[config.mk]
export PLATFORM = asap7
export DESIGN_NAME = mips_reg_dump_flat
export DESIGN_NICKNAME = d
export VERILOG_FILES = /design/src/rtl/mips_reg_dump_if.sv /design/src/rtl/mips_reg_dump.sv /design/src/flat_wrapper.sv
export SDC_FILE = /design/constraint.sdc
export NUM_CORES = 1
export LEC_CHECK = 0
export ABC_AREA = 0
export BUFFER_PORTS_ARGS = -buffer_cell BUFx2_ASAP7_75t_R
export CAP_MARGIN = 20
export CORE_MARGIN = 3
export CORE_UTILIZATION = 50
export CORNER = BC
export CTS_CLUSTER_SIZE = 30
export DETAILED_ROUTE_END_ITERATION = 7
export GPL_ROUTABILITY_DRIVEN = 0
export PLACE_DENSITY = 0.73
export SKIP_LAST_GASP = 1
export SYNTH_ARGS = -nofsm -noshare
export SYNTH_HDL_FRONTEND = slang
export SYNTH_SLANG_ARGS = --single-unit
export TNS_END_PERCENT = 20
[constraint.sdc]
# times in ps, capacitances in fF
create_clock -name clk -period 410 [get_ports clk]
set_input_delay 41 -clock clk [delete_from_list [all_inputs] [get_ports clk]]
set_output_delay 41 -clock clk [all_outputs]
set_load 5 [all_outputs]
[src/rtl/mips_reg_dump_if.sv]
// Register-file debug read port plus the valid/ready dump stream carried by mips_reg_dump.
// master = dump engine, slave = register file / stream consumer side.
interface mips_reg_dump_if;
  logic [4:0]  ra3;
  logic [31:0] rd3;
  logic        dump_valid;
  logic        dump_ready;
  logic [4:0]  dump_idx;
  logic [31:0] dump_data;

  modport master (
    output ra3,
    input  rd3,
    output dump_valid,
    input  dump_ready,
    output dump_idx,
    output dump_data
  );

  modport slave (
    input  ra3,
    output rd3,
    input  dump_valid,
    output dump_ready,
    input  dump_idx,
    input  dump_data
  );
endinterface

[src/rtl/mips_reg_dump.sv]
// Runs a program until HALT_PC, drains, then streams all 32 registers out (2 cycles/beat min);
// first beat DRAIN_CYCLES+2 cycles after the halt match; SEND holds its beat until dump_ready.
module mips_reg_dump #(
  parameter logic [31:0] HALT_PC        = 32'h0000_0100,
  parameter int unsigned DRAIN_CYCLES   = 5,
  parameter int unsigned TIMEOUT_CYCLES = 2000
) (
  input  logic               clk,
  input  logic               rst,
  input  logic               start,
  input  logic [31:0]        pc_current,
  mips_reg_dump_if.master    dbg,
  output logic               busy,
  output logic               done,
  output logic               timeout
);

  typedef enum logic [2:0] {
    S_IDLE  = 3'd0,
    S_RUN   = 3'd1,
    S_DRAIN = 3'd2,
    S_ADDR  = 3'd3,
    S_SEND  = 3'd4,
    S_DONE  = 3'd5,
    S_TMO   = 3'd6
  } state_t;

  localparam logic [31:0] TMO_LIMIT  = 32'(TIMEOUT_CYCLES);
  localparam logic [31:0] DRAIN_LAST = (DRAIN_CYCLES == 0) ? 32'd0 : 32'(DRAIN_CYCLES - 1);

  state_t      r_state;
  state_t      w_next;
  logic [31:0] r_cycles;
  logic [31:0] r_wait;
  logic [4:0]  r_idx;
  logic [4:0]  r_ra3;
  logic [4:0]  r_dump_idx;
  logic [31:0] r_dump_data;

  logic [31:0] w_cyc_inc;
  logic        w_xfer;
  logic        w_last;
  logic [4:0]  w_addr_idx;

  assign w_cyc_inc  = r_cycles + 32'd1;
  assign w_xfer     = (r_state == S_SEND) && dbg.dump_ready;
  assign w_last     = (r_idx == 5'd31);
  assign w_addr_idx = (r_state == S_SEND) ? (r_idx + 5'd1) : 5'd0;

  always_ff @(posedge clk or negedge rst) begin
    if (!rst) begin
      r_state <= S_IDLE;
    end else begin
      r_state <= w_next;
    end
  end

  always_comb begin
    w_next = r_state;
    case (r_state)
      S_IDLE, S_DONE, S_TMO: begin
        if (start) w_next = S_RUN;
      end
      S_RUN: begin
        // Halt match is checked first so it wins over a same-cycle timeout.
        if (pc_current == HALT_PC) begin
          w_next = (DRAIN_CYCLES == 0) ? S_ADDR : S_DRAIN;
        end else if (w_cyc_inc >= TMO_LIMIT) begin
          w_next = S_TMO;
        end
      end
      S_DRAIN: begin
        if (r_wait == DRAIN_LAST) w_next = S_ADDR;
      end
      S_ADDR: begin
        w_next = S_SEND;
      end
      S_SEND: begin
        if (w_xfer) w_next = w_last ? S_DONE : S_ADDR;
      end
      default: begin
        w_next = S_IDLE;
      end
    endcase
  end

  always_ff @(posedge clk or negedge rst) begin
    if (!rst) begin
      r_cycles    <= 32'd0;
      r_wait      <= 32'd0;
      r_idx       <= 5'd0;
      r_ra3       <= 5'd0;
      r_dump_idx  <= 5'd0;
      r_dump_data <= 32'd0;
    end else begin
      case (r_state)
        S_IDLE, S_DONE, S_TMO: begin
          if (start) r_cycles <= 32'd0;
        end
        S_RUN: begin
          r_cycles <= w_cyc_inc;
          r_wait   <= 32'd0;
          r_idx    <= 5'd0;
        end
        S_DRAIN: begin
          r_wait <= r_wait + 32'd1;
        end
        S_ADDR: begin
          r_dump_data <= dbg.rd3;
          r_dump_idx  <= r_idx;
        end
        S_SEND: begin
          if (w_xfer && !w_last) r_idx <= r_idx + 5'd1;
        end
        default: begin
        end
      endcase
      // ra3 is registered and only moves when an ADDR cycle is about to start.
      if (w_next == S_ADDR) r_ra3 <= w_addr_idx;
    end
  end

  assign dbg.ra3        = r_ra3;
  assign dbg.dump_valid = (r_state == S_SEND);
  assign dbg.dump_idx   = r_dump_idx;
  assign dbg.dump_data  = r_dump_data;

  assign busy    = (r_state == S_RUN) || (r_state == S_DRAIN) ||
                   (r_state == S_ADDR) || (r_state == S_SEND);
  assign done    = (r_state == S_DONE);
  assign timeout = (r_state == S_TMO);

endmodule

[src/flat_wrapper.sv]
// flat-port wrapper written by rule: the top's interface ports become plain ports
module mips_reg_dump_flat 
#(
  parameter logic [31:0] HALT_PC        = 32'h0000_0100,
  parameter int unsigned DRAIN_CYCLES   = 5,
  parameter int unsigned TIMEOUT_CYCLES = 2000
)
  (clk, rst, start, pc_current, busy, done, timeout, dbg_ra3, dbg_rd3, dbg_dump_valid, dbg_dump_ready, dbg_dump_idx, dbg_dump_data);
  mips_reg_dump_if dbg_i ();
  input  logic clk;
  input  logic rst;
  input  logic start;
  input  logic [31:0] pc_current;
  output logic busy;
  output logic done;
  output logic timeout;
  output wire logic [$bits(dbg_i.ra3)-1:0] dbg_ra3;
  input wire logic [$bits(dbg_i.rd3)-1:0] dbg_rd3;
  output wire logic [$bits(dbg_i.dump_valid)-1:0] dbg_dump_valid;
  input wire logic [$bits(dbg_i.dump_ready)-1:0] dbg_dump_ready;
  output wire logic [$bits(dbg_i.dump_idx)-1:0] dbg_dump_idx;
  output wire logic [$bits(dbg_i.dump_data)-1:0] dbg_dump_data;
  assign dbg_ra3 = dbg_i.ra3;
  assign dbg_i.rd3 = dbg_rd3;
  assign dbg_dump_valid = dbg_i.dump_valid;
  assign dbg_i.dump_ready = dbg_dump_ready;
  assign dbg_dump_idx = dbg_i.dump_idx;
  assign dbg_dump_data = dbg_i.dump_data;
  mips_reg_dump #(.HALT_PC(HALT_PC), .DRAIN_CYCLES(DRAIN_CYCLES), .TIMEOUT_CYCLES(TIMEOUT_CYCLES)) u_core (.clk(clk), .rst(rst), .start(start), .pc_current(pc_current), .dbg(dbg_i), .busy(busy), .done(done), .timeout(timeout));
endmodule
; ---- Word-level counts from Yosys, hierarchy flattened
; Index checks and enable logic that the tools add are counted.
; Widths: inputs -> output; s select.
[totals]
reg_bits = 114
input_bits = 68
word_cells = 49
[classes]
reduce_logical = 13
eq_ne = 12
n_addsub = 3
order_cmp = 1
mux = 13
[ops]
columns = cell, n
row1 = $pmux 32 s2, 2
row2 = $add 32x1->32 const B, 2
row3 = $eq 32x3->1 const B, 1
row4 = $eq 32x9->1 const B, 1
row5 = $ge 32x11->1 const B, 1
row6 = $mux 32, 1
row7 = $mux 3, 6
row8 = $pmux 3 s5, 1
row9 = $mux 5, 2
row10 = $pmux 5 s2, 1
row11 = $eq 3x2->1 const B, 3
row12 = $eq 3x3->1 const B, 3
row13 = $reduce_bool 2->1, 3
row14 = $add 5x1->5 const B, 1
row15 = $eq 5x5->1 const B, 1
row16 = $reduce_and 2->1, 2
row17 = $eq 3x1->1 const B, 1
row18 = $logic_not 3->1, 1
row19 = $logic_or 1x1->1, 3
row20 = $reduce_or 3->1, 1
row21 = $logic_and 1x1->1, 2
row22 = $ne 2x1->1 const B, 1
row23 = $ne 2x2->1 const B, 1
row24 = $logic_not 1->1, 1

; ---- Longest topological paths before layout
; Gate-level depths: netlist of the first run.
[logic_depth]
ltp_word = 6
depth_mapped = 10
depth_no_buf = 8

; ---- Worst setup path before layout of the first run
; OpenSTA, ideal clock, no wires.
[synth_timing]
path_kind = register to register
startpoint = reg u_core.r_wait[1]
endpoint = reg u_core.r_wait[31]
t_required_ps = 404.8
setup_ps = 5.2
n_path_buf = 1
stages_incl_launch_ff = 10
setup_slack_ps = 66.8
arrival_time_ps = 338.0
period_less_slack_ps = 343.2
path_cell_list = DFFASRHQNx1 > OR4x1 > OR5x1 > OR5x1 > OR5x1 > BUFx3 > OR5x1 > OR3x1 > OA211x2 > AO21x2
[synth_between]
elab_chain_len = 2
[synth_rtl]
columns = element, line
row1 = from (decl), mips_reg_dump.sv:34  ; logic [31:0] r_wait;
row2 = from (signal assigned), mips_reg_dump.sv:106  ; r_wait <= r_wait + 32'd1;
row3 = $add 32x1->32, mips_reg_dump.sv:106
row4 = $pmux 32 s2, mips_reg_dump.sv:96  ; case (r_state)
; No other way between the ends.
; A chain may end at the register's enable or synchronous reset.

; ---- Worst setup path in the final report of the first run
[layout_timing]
startpoint = reg u_core.r_state[0]
endpoint = reg u_core.r_wait[31]
[layout_between]
elab_chain_len = 2
[layout_rtl]
columns = element, line
row1 = from (decl), mips_reg_dump.sv:31  ; state_t r_state;
row2 = from (signal assigned), mips_reg_dump.sv:54  ; r_state <= w_next;
row3 = $eq 3x2->1 / $eq 3x1->1 (equally long branches), mips_reg_dump.sv:96
row4 = $pmux 32 s2 / $reduce_bool 2->1 (equally long branches), -
; Parallel ways exist; a longest one is shown, timed or not.

==> results of run 1 <==
[routing by layer]
metal  vias up  wire length, um
M7           -                0
M6           0                0
M5           0              120
M4          87              177
M3         421              914
M2        3728              795
M1        2577                -
[layout make-up]
cell class | instances | area share [%]
well taps | 96 | 2.549
flip-flops and latches | 114 | 39.35
repair buffers | 119 | 8.031
clock buffers | 21 | 3.916
multi-input cells | 403 | 36.17
inverters | 117 | 4.660
clock inverters | 10 | 0.7832
tie cells | 114 | 4.540
[cell usage after synthesis]
cell           n  area [um^2]
XNOR2x2       16        2.566
AND4x1        12        1.225
OA211x2       15        1.750
AO21x1        87        7.611
TIEHIx1        1      0.04374
AO32x1         5       0.5832
NOR2x1        18        1.575
BUFx3          2       0.1750
NAND2x1       17        1.487
AND3x1        37        3.237
XOR2x2         2       0.3208
OA21x2        22        2.245
AOI21x1        3       0.3499
OAI21x1       23        2.683
AOI221x1       1       0.2041
OR3x1         39        3.412
NOR3x1         1       0.1604
AND2x2        36        3.149
DFFASRHQNx1  114        43.22
INVx1        117        5.118
OR5x1         11        1.283
BUFx2         29        2.114
NAND3x1        1       0.1604
AO22x1         1       0.1312
OAI22x1        3       0.4374
OR2x2         22        1.925
OR4x1         25        2.552
AO21x2         1       0.1021
AND5x1         5       0.5832
[worst min-delay path by stage]
stage	cells after the start	slack [ps]	endpoint
after floorplan	0	24	u_core.dbg.dump_data[0]
after detailed placement	1	39	u_core.dbg.ra3[1]
after global routing	3	0.08	u_core.dbg.dump_data[12]
after global placement	1	38	u_core.dbg.ra3[1]
after CTS	3	2	u_core.dbg.dump_data[12]
final	3	4	u_core.dbg.dump_data[12]
[state kept, by name, summed over array words and instances, names as in the netlist]
name	flops
u_core.dbg.dump_data	32
u_core.dbg.dump_idx	5
u_core.dbg.ra3	5
u_core.r_cycles	32
u_core.r_idx	5
u_core.r_state	3
u_core.r_wait	32
[cell families after synthesis]
family	Yosys count
buffers and inverters	148
AO/OA/AOI/OAI	161
flip-flops	114
AND/OR/NAND/NOR	224
XOR/XNOR	18
other	1
[worst max-delay path, delay by kind of cell (launching register included)]
kind	cells	cell delay (ps)
AO/OA/AOI/OAI	2	44
buffers and inverters	1	33
flip-flops	1	61
AND/OR/NAND/NOR	5	221
[stage by stage]
stage / utilization [%] / cells / setup WS [ps]
after global routing: 63.28 / 994 / 35.90
final: 63.28 / 994 / 42.61
after detailed placement: 60.31 / 963 / 50.74
after CTS: 63.28 / 994 / 46.38
after global placement: 60.31 / 963 / 54.96
after floorplan: - / 779 / 66.77
[where the power goes]
part | total (W) | leakage [nW] | switching (W) | internal (W)
clock network | 0.000500 | 4.76 | 0.000190 | 0.000309
registers | 0.000466 | 12.0 | 0.0000483 | 0.000418
logic | 0.000656 | 38.3 | 0.000406 | 0.000250
==> flow_metrics.env, run 1 <==
export IMPL_outcome="completed"
export IMPL_dr_pass1_iters=3
export IMPL_num_fill_cells=908
export IMPL_postSynthCellCount=666
export IMPL_endpoint_kind="flip-flop"
export IMPL_crit_type="reg -> reg"
export IMPL_grt_pass1_vias=6105
export IMPL_rrSetupSlack_ps=43
export IMPL_drt_iter0_markers=168
export IMPL_clock_latency_ps=62
export IMPL_die_h_um=19.45
export IMPL_hold_slack_ps=3.728
export IMPL_slew_headroom_pct=22.99
export IMPL_crit_start="u_core.r_state[0]"
export IMPL_syn_cell_area_um2=90.40
export IMPL_num_vias=6813
export IMPL_fin_crit_ps=367.4
export IMPL_worst_pin_slew_ps=246.4
export IMPL_ctsLongestPathBuffers=2
export IMPL_regToRegStartpoint="u_core.r_state[0]"
export IMPL_cpMaxStageDelayCell="DFFASRHQNx1"
export IMPL_max_freq_mhz=2722
export IMPL_cts_tree="built"
export IMPL_synth_xor_area_share_pct=3.194
export IMPL_total_power_w=0.001622
export IMPL_fin_area_um2=109.8
export IMPL_slowest_delay_ps=61
export IMPL_crit_path_frequent_cell="OR5x1"
export IMPL_rows=48
export IMPL_rsz0062_at_grt="no"
export IMPL_grt_use_m2_pct=14.66
export IMPL_port_buffers=113
export IMPL_synthAdderAreaFrac_pct=0
export IMPL_finClkSkew_ps=4.224
export IMPL_num_antenna_cells=0
export IMPL_ys_seq_elements=114
export IMPL_critPathArrivalTime_ps=422
export IMPL_multi_input_area_um2=39.73
export IMPL_peakVddDrop_mv=5.138
export IMPL_synthDistinctLibCells=29
export IMPL_grtUsageTotal_pct=6.260
export IMPL_busiest_layer="M2"
export IMPL_grt_overflow_total=0
export IMPL_cp_required_ps=465
export IMPL_grt_max_degree=62
export IMPL_fin_nets=954
export IMPL_wl_per_cell_um=2.020
export IMPL_ant_nets=0
export IMPL_avgViaCountPerCell=6.854
export IMPL_final_hold_violation_count=0
export IMPL_layout_commonest_cell="INVx1"
export IMPL_postCtsHoldBufs=0
export IMPL_initial_core_util_pct=52.08
export IMPL_routed_wirelength_mm=2.008
export IMPL_cp_endpoint="u_core.r_wait[31]"
export IMPL_synthSimpleGateAreaFrac_pct=22.95
export IMPL_power_leakage_nw=54.96
export IMPL_cts_htree_levels=4
export IMPL_place_hpwl_mm=1.533
export IMPL_drc=0
export IMPL_die_width_um=19.45
export IMPL_ctsResizeCount=0
export IMPL_critPathLaunchType="flip-flop"
export IMPL_yosysSeqAreaShare_pct=47.81
export IMPL_hold_start="dbg_rd3[12]"
export IMPL_reg2reg_to="u_core.r_wait[31]"
export IMPL_worstPathMaxFanout=9
export IMPL_num_io_pins=114
export IMPL_area_growth_pct=21.50
export IMPL_grt_pass1_wl_mm=3.139
export IMPL_register_area_um2=43.22
export IMPL_synth_compound_area_share_pct=17.81
export IMPL_cts_sinks=114
export IMPL_cts_made_buffers=17
export IMPL_post_cts_setup_buffers=0
export IMPL_setup_viol=0
export IMPL_timing_max_transition_violations_final=0
export IMPL_clk_pin_slew_ps=11
export IMPL_mostFrequentLayoutCells="INVx1, DFFASRHQNx1, TIEHIx1"
export IMPL_drive_gt1_share_pct=29.40
export IMPL_fin_crit_sh_pct=89.61
export IMPL_reg2reg_depth=8
export IMPL_synth_warnings=1
export IMPL_grt_m4_usage_pct=1.940
export IMPL_die_area_um2=378.1
export IMPL_grt_use_m3_pct=11.36
export IMPL_cts_root_buf="BUFx4"
export IMPL_maxCapViolCount=0
export IMPL_avgSynthCellArea_um2=0.1357
export IMPL_core_area_um2=173.6
export IMPL_path_cells="INVx1 > OR5x1 > OR5x1 > OR5x1 > OR5x1 > OR3x1 > OA211x2 > AO21x2"
export IMPL_placed_area_um2=104.7
export IMPL_powerDensity_nw_per_um2=14770
export IMPL_synth_comb_area_leader="simple AND/OR/NAND/NOR gates"
export IMPL_min_path_type="in -> reg"
export IMPL_fin_setup_tns_ps=0
No activity file was read; power rests on OpenSTA's default activity.
==> run 2: changes to the inputs <==
--- a/config.mk
+++ b/config.mk
@@ -14,8 +14,8 @@
 export CTS_CLUSTER_SIZE = 30
 export DETAILED_ROUTE_END_ITERATION = 7
 export GPL_ROUTABILITY_DRIVEN = 0
+export HOLD_SLACK_MARGIN = 12.0
 export PLACE_DENSITY = 0.73
-export SKIP_LAST_GASP = 1
 export SYNTH_ARGS = -nofsm -noshare
 export SYNTH_HDL_FRONTEND = slang
 export SYNTH_SLANG_ARGS = --single-unit
==> run 2 against run 1 <==
  * Die area stayed put
  * Highest routed layer unchanged
  * Register-to-register slack hardly changed
  * Sequential share of layout area is 0.82 points lower
  * Clock power hardly changed
  * Combinational power is 1% higher
  * Final area is 2.1% higher
  * Maximum frequency is 0.12% higher
  * Critical path type unchanged
==> flow_metrics.env, run 2 (synthesized netlist as in run 1, its figures left out) <==
export IMPL_setup_viol=0
export IMPL_worst_pin_slew_ps=243.6
export IMPL_min_path_type="in -> async"
export IMPL_grt_pass1_wl_mm=3.201
export IMPL_max_freq_mhz=2725
export IMPL_routed_wirelength_mm=2.033
export IMPL_clk_pin_slew_ps=11
export IMPL_fin_nets=986
export IMPL_endpoint_kind="flip-flop"
export IMPL_crit_start="u_core.r_state[0]"
export IMPL_die_area_um2=378.1
export IMPL_num_vias=7017
export IMPL_critPathLaunchType="flip-flop"
export IMPL_grtUsageTotal_pct=6.364
export IMPL_port_buffers=113
export IMPL_wl_m4_um=187
export IMPL_cp_required_ps=465
export IMPL_drc=0
export IMPL_rsz0062_at_grt="no"
export IMPL_die_h_um=19.45
export IMPL_crit_path_frequent_cell="OR5x1"
export IMPL_cts_sinks=114
export IMPL_worstPathMaxFanout=9
export IMPL_finClkSkew_ps=4.567
export IMPL_outcome="completed"
export IMPL_fin_setup_tns_ps=0
export IMPL_num_io_pins=114
export IMPL_cts_tree="built"
export IMPL_grt_overflow_total=0
export IMPL_num_antenna_cells=0
export IMPL_top_layer="M5"
export IMPL_fin_crit_ps=367.0
export IMPL_grt_max_degree=62
export IMPL_avgViaCountPerCell=6.839
export IMPL_initial_core_util_pct=52.08
export IMPL_drive_gt1_share_pct=31.83
export IMPL_ctsLongestPathBuffers=2
export IMPL_die_width_um=19.45
export IMPL_regToRegStartpoint="u_core.r_state[0]"
export IMPL_rows=48
export IMPL_postCtsHoldBufs=32
export IMPL_cpMaxStageDelayCell="DFFASRHQNx1"
export IMPL_cts_root_buf="BUFx4"
export IMPL_final_hold_violation_count=0
export IMPL_ant_nets=0
export IMPL_power_leakage_nw=56.36
export IMPL_wl_per_cell_um=1.981
export IMPL_path_cells="INVx1 > OR5x1 > OR5x1 > OR5x1 > OR5x1 > OR3x1 > OA211x2 > AO21x2"
export IMPL_slew_headroom_pct=23.87
export IMPL_place_hpwl_mm=1.533
export IMPL_drt_iter0_markers=191
export IMPL_hold_slack_ps=6.109
export IMPL_layout_commonest_cell="BUFx2"
export IMPL_powerDensity_nw_per_um2=14530
export IMPL_m3_wirelength_um=937
export IMPL_slowest_delay_ps=61
export IMPL_post_cts_setup_buffers=0
export IMPL_clock_latency_ps=62
export IMPL_cts_htree_levels=4
export IMPL_timing_max_transition_violations_final=0
export IMPL_fin_crit_sh_pct=89.50
export IMPL_wl_m2_um=790
export IMPL_ctsResizeCount=0
export IMPL_mostFrequentLayoutCells="BUFx2, INVx1, DFFASRHQNx1, TIEHIx1, AO21x1"
export IMPL_peakVddDrop_mv=5.156
export IMPL_area_growth_pct=24.08
export IMPL_maxCapViolCount=0
export IMPL_dr_pass1_iters=3
export IMPL_core_area_um2=173.6
export IMPL_grt_pass1_vias=6283
export IMPL_critPathArrivalTime_ps=421
export IMPL_crit_type="reg -> reg"
export IMPL_cts_made_buffers=17
## run 2: changes by cell type in the layout (fill, tap and decap cells not counted), sizes merged
cell,previous run,this run
BUF,140,172
## run 2: layout make-up
class / instances / area (um^2)
clock inverters: 10 / 0.8602
flip-flops and latches: 114 / 43.22
multi-input cells: 403 / 39.73
clock buffers: 21 / 4.301
tie cells: 114 / 4.986
inverters: 117 / 5.118
well taps: 96 / 2.799
repair buffers: 151 / 11.15
fillers: 889 / 61.40
## run 2: per-stage QoR
step / setup slack (ps) / std cells / area (um^2) / power, W / util [%]
5_1_grt: 35.90 / 1026 / 112.2 / 0.001687 / 64.63
4_1_cts: 46.38 / 1026 / 112.2 / 0.001639 / 64.63
3_5_place_dp: 50.74 / 963 / 104.7 / 0.001132 / 60.31
3_3_place_gp: 54.96 / 963 / 104.7 / 0.001125 / 60.31
2_1_floorplan: 66.77 / 779 / 95.34 / 0.0009849 / -
6_report: 43.04 / 1026 / 112.2 / 0.001630 / 64.63
## run 2: routing by layer
| metal | track usage (%) | vias to the layer above |
|---|---|---|
| M1 | - | 2641 |
| M2 | 14.67 | 3843 |
| M3 | 11.76 | 440 |
| M4 | 2.072 | 93 |
| M5 | 2.672 | 0 |
| M6 | 0 | 0 |
| M7 | 0 | - |
## run 2: worst paths after layout
check / endpoint / slack, ps / cells after the start
worst max register to register: u_core.r_wait[31] / 43 / 8
max in group asynchronous: u_core.r_cycles[16] / 291 / 2
worst min register to register: u_core.dbg.ra3[1] / 39 / 1
min in group clk: u_core.dbg.dump_data[12] / 15 / 4
worst max-delay path: u_core.r_wait[31] / 43 / 8
worst min-delay path: u_core.dbg.dump_data[12] / 6 / 1
## run 2: critical path: cells and delay by family, from the launching register on
family	cells	cell delay, ps
AND/OR/NAND/NOR	5	221
flip-flops	1	61
AO/OA/AOI/OAI	2	44
buffers and inverters	1	32
## run 2: where the power goes
group,total (W),internal [W],switching [W]
combinational,0.000664,0.000255,0.000409
clock,0.000500,0.000309,0.000190
sequential,0.000466,0.000418,0.0000484
total,0.00163,0.000983,0.000648
==> run 3: changes to the inputs <==
--- a/config.mk
+++ b/config.mk
@@ -6,16 +6,16 @@
 export NUM_CORES = 1
 export LEC_CHECK = 0
 export ABC_AREA = 0
-export BUFFER_PORTS_ARGS = -buffer_cell BUFx2_ASAP7_75t_R
 export CAP_MARGIN = 20
 export CORE_MARGIN = 3
 export CORE_UTILIZATION = 50
 export CORNER = BC
 export CTS_CLUSTER_SIZE = 30
 export DETAILED_ROUTE_END_ITERATION = 7
+export DONT_BUFFER_PORTS = 1
 export GPL_ROUTABILITY_DRIVEN = 0
 export HOLD_SLACK_MARGIN = 12.0
-export PLACE_DENSITY = 0.73
+export PLACE_DENSITY = 0.68
 export SYNTH_ARGS = -nofsm -noshare
 export SYNTH_HDL_FRONTEND = slang
 export SYNTH_SLANG_ARGS = --single-unit
==> run 3 against run 2 <==
  * Wire length fell by 1.6%
  * Clock-buffer cell count fell by 2
  * Die area did not move
==> flow_metrics.env, run 3 (synthesized netlist as in run 1, its figures left out) <==
export IMPL_place_hpwl_mm=1.434
export IMPL_path_cells="OR4x1 > OR5x1 > OR5x1 > OR5x1 > OR5x1 > OR3x1 > OA211x2 > AO21x2"
export IMPL_clock_latency_ps=61
export IMPL_register_area_um2=43.22
export IMPL_setup_viol=0
export IMPL_drt_iter0_markers=288
export IMPL_core_area_um2=173.6
export IMPL_maxCapViolCount=0
export IMPL_layout_commonest_cell="INVx1"
export IMPL_finClkSkew_ps=3.606
export IMPL_num_antenna_cells=0
export IMPL_power_frac_clock_pct=30.8
export IMPL_timing_max_transition_violations_final=0
export IMPL_grt_pass1_wl_mm=3.107
export IMPL_comb_power_share_pct=39.1
export IMPL_grt_pass1_vias=5882
export IMPL_initial_core_util_pct=52.08
export IMPL_critPathArrivalTime_ps=422
export IMPL_total_power_w=0.001534
export IMPL_num_io_pins=114
export IMPL_grt_overflow_total=0
export IMPL_fin_crit_ps=366.3
export IMPL_mostFrequentLayoutCells="INVx1, DFFASRHQNx1, TIEHIx1"
export IMPL_crit_type="reg -> reg"
export IMPL_fin_nets=912
export IMPL_slowest_delay_ps=57
export IMPL_cts_tree="built"
export IMPL_grtUsageTotal_pct=6.240
export IMPL_die_width_um=19.45
export IMPL_outcome="completed"
export IMPL_die_h_um=19.45
export IMPL_cts_htree_levels=4
export IMPL_rows=48
export IMPL_num_fill_cells=855
export IMPL_dr_pass1_iters=4
export IMPL_slew_headroom_pct=31.81
export IMPL_postCtsHoldBufs=70
export IMPL_wl_per_cell_um=2.099
export IMPL_critPathLaunchType="flip-flop"
export IMPL_drive_gt1_share_pct=26.02
export IMPL_p_sw_w=0.0006425
export IMPL_p_seq_share_pct=30.2
export IMPL_grt_max_degree=99
export IMPL_dp_cells=851
export IMPL_cts_made_buffers=17
export IMPL_final_hold_violation_count=0
export IMPL_fin_crit_sh_pct=89.35
export IMPL_worst_pin_slew_ps=218.2
export IMPL_powerDensity_nw_per_um2=14400
export IMPL_cts_root_buf="BUFx4"
export IMPL_die_area_um2=378.1
export IMPL_regToRegStartpoint="u_core.r_wait[0]"
export IMPL_fin_setup_tns_ps=0
export IMPL_utilization_pct=61.39
export IMPL_crit_path_frequent_cell="OR5x1"
export IMPL_crit_start="u_core.r_wait[0]"
export IMPL_power_leakage_nw=53.59
export IMPL_peakVddDrop_mv=4.688
export IMPL_post_cts_setup_buffers=0
export IMPL_clk_pin_slew_ps=11
export IMPL_cpMaxStageDelayCell="DFFASRHQNx1"
export IMPL_ctsLongestPathBuffers=2
export IMPL_cts_sinks=114
export IMPL_port_buffers=0
export IMPL_worstPathMaxFanout=8
export IMPL_p_int_w=0.0008919
export IMPL_cp_required_ps=466
export IMPL_max_freq_mhz=2730
export IMPL_avgViaCountPerCell=6.951
export IMPL_area_growth_pct=17.87
export IMPL_num_vias=6624
export IMPL_ant_nets=0
export IMPL_min_path_type="in -> async"
export IMPL_multi_input_area_um2=39.73
export IMPL_routed_wirelength_mm=2.000
export IMPL_instances_no_fill=953
export IMPL_endpoint_kind="flip-flop"
export IMPL_rsz0062_at_grt="no"
export IMPL_drc=0
export IMPL_swShare_pct=41.87
-- run 3: power by group through the flow --
stage / logic [W] / clock network, W / registers (W)
2_1_floorplan: 0.000527 / 0 / 0.000458
3_3_place_gp: 0.000565 / 0 / 0.000468
3_5_place_dp: 0.000570 / 0 / 0.000470
4_1_cts: 0.000601 / 0.000477 / 0.000463
5_1_grt: 0.000627 / 0.000493 / 0.000467
6_report: 0.000600 / 0.000472 / 0.000463
-- run 3: worst paths after layout --
| path | to | slack [ps] | cells after the start |
|---|---|---|---|
| min in group clk | u_core.r_state[2] | 15 | 4 |
| hold reg to reg | u_core.dbg.ra3[2] | 38 | 1 |
| hold / removal | u_core.dbg.dump_data[6] | 12 | 3 |
| setup / recovery | u_core.r_wait[31] | 44 | 8 |
| max in group asynchronous | u_core.r_wait[26] | 334 | 3 |
| setup reg to reg | u_core.r_wait[31] | 44 | 8 |
-- run 3: metal layers --
layer / GRT usage [%] / vias up / wire length (um)
M7: 0 / - / 0
M6: 0 / 0 / 0
M5: 2.516 / 2 / 109
M4: 2.672 / 87 / 226
M3: 11.51 / 454 / 905
M2: 13.93 / 3587 / 758
M1: - / 2494 / -
-- run 3: metrics by stage --
stage	hold slack [ps]	area [um^2]	setup slack [ps]
finish	11.51	106.6	43.66
global route	12.19	106.6	36.86
CTS	12.20	106.6	46.82
detailed placement	32.73	96.46	49.77
global placement	32.15	96.46	53.84
floorplan	24.10	95.34	66.77
-- run 3: area by class of cell --
type / instances / share of cell area (%)
clock buffer: 19 / 3.448
timing repair buffer: 77 / 5.460
clock inverter: 13 / 1.136
multi-input combinational: 403 / 37.29
tie: 114 / 4.680
inverter: 117 / 4.803
sequential: 114 / 40.56
tap: 96 / 2.627
-- run 3: critical path, delay by kind of cell, from the launching register on --
kind	cells	cell delay, ps
compound gates	2	44
flops	1	57
simple gates	6	256
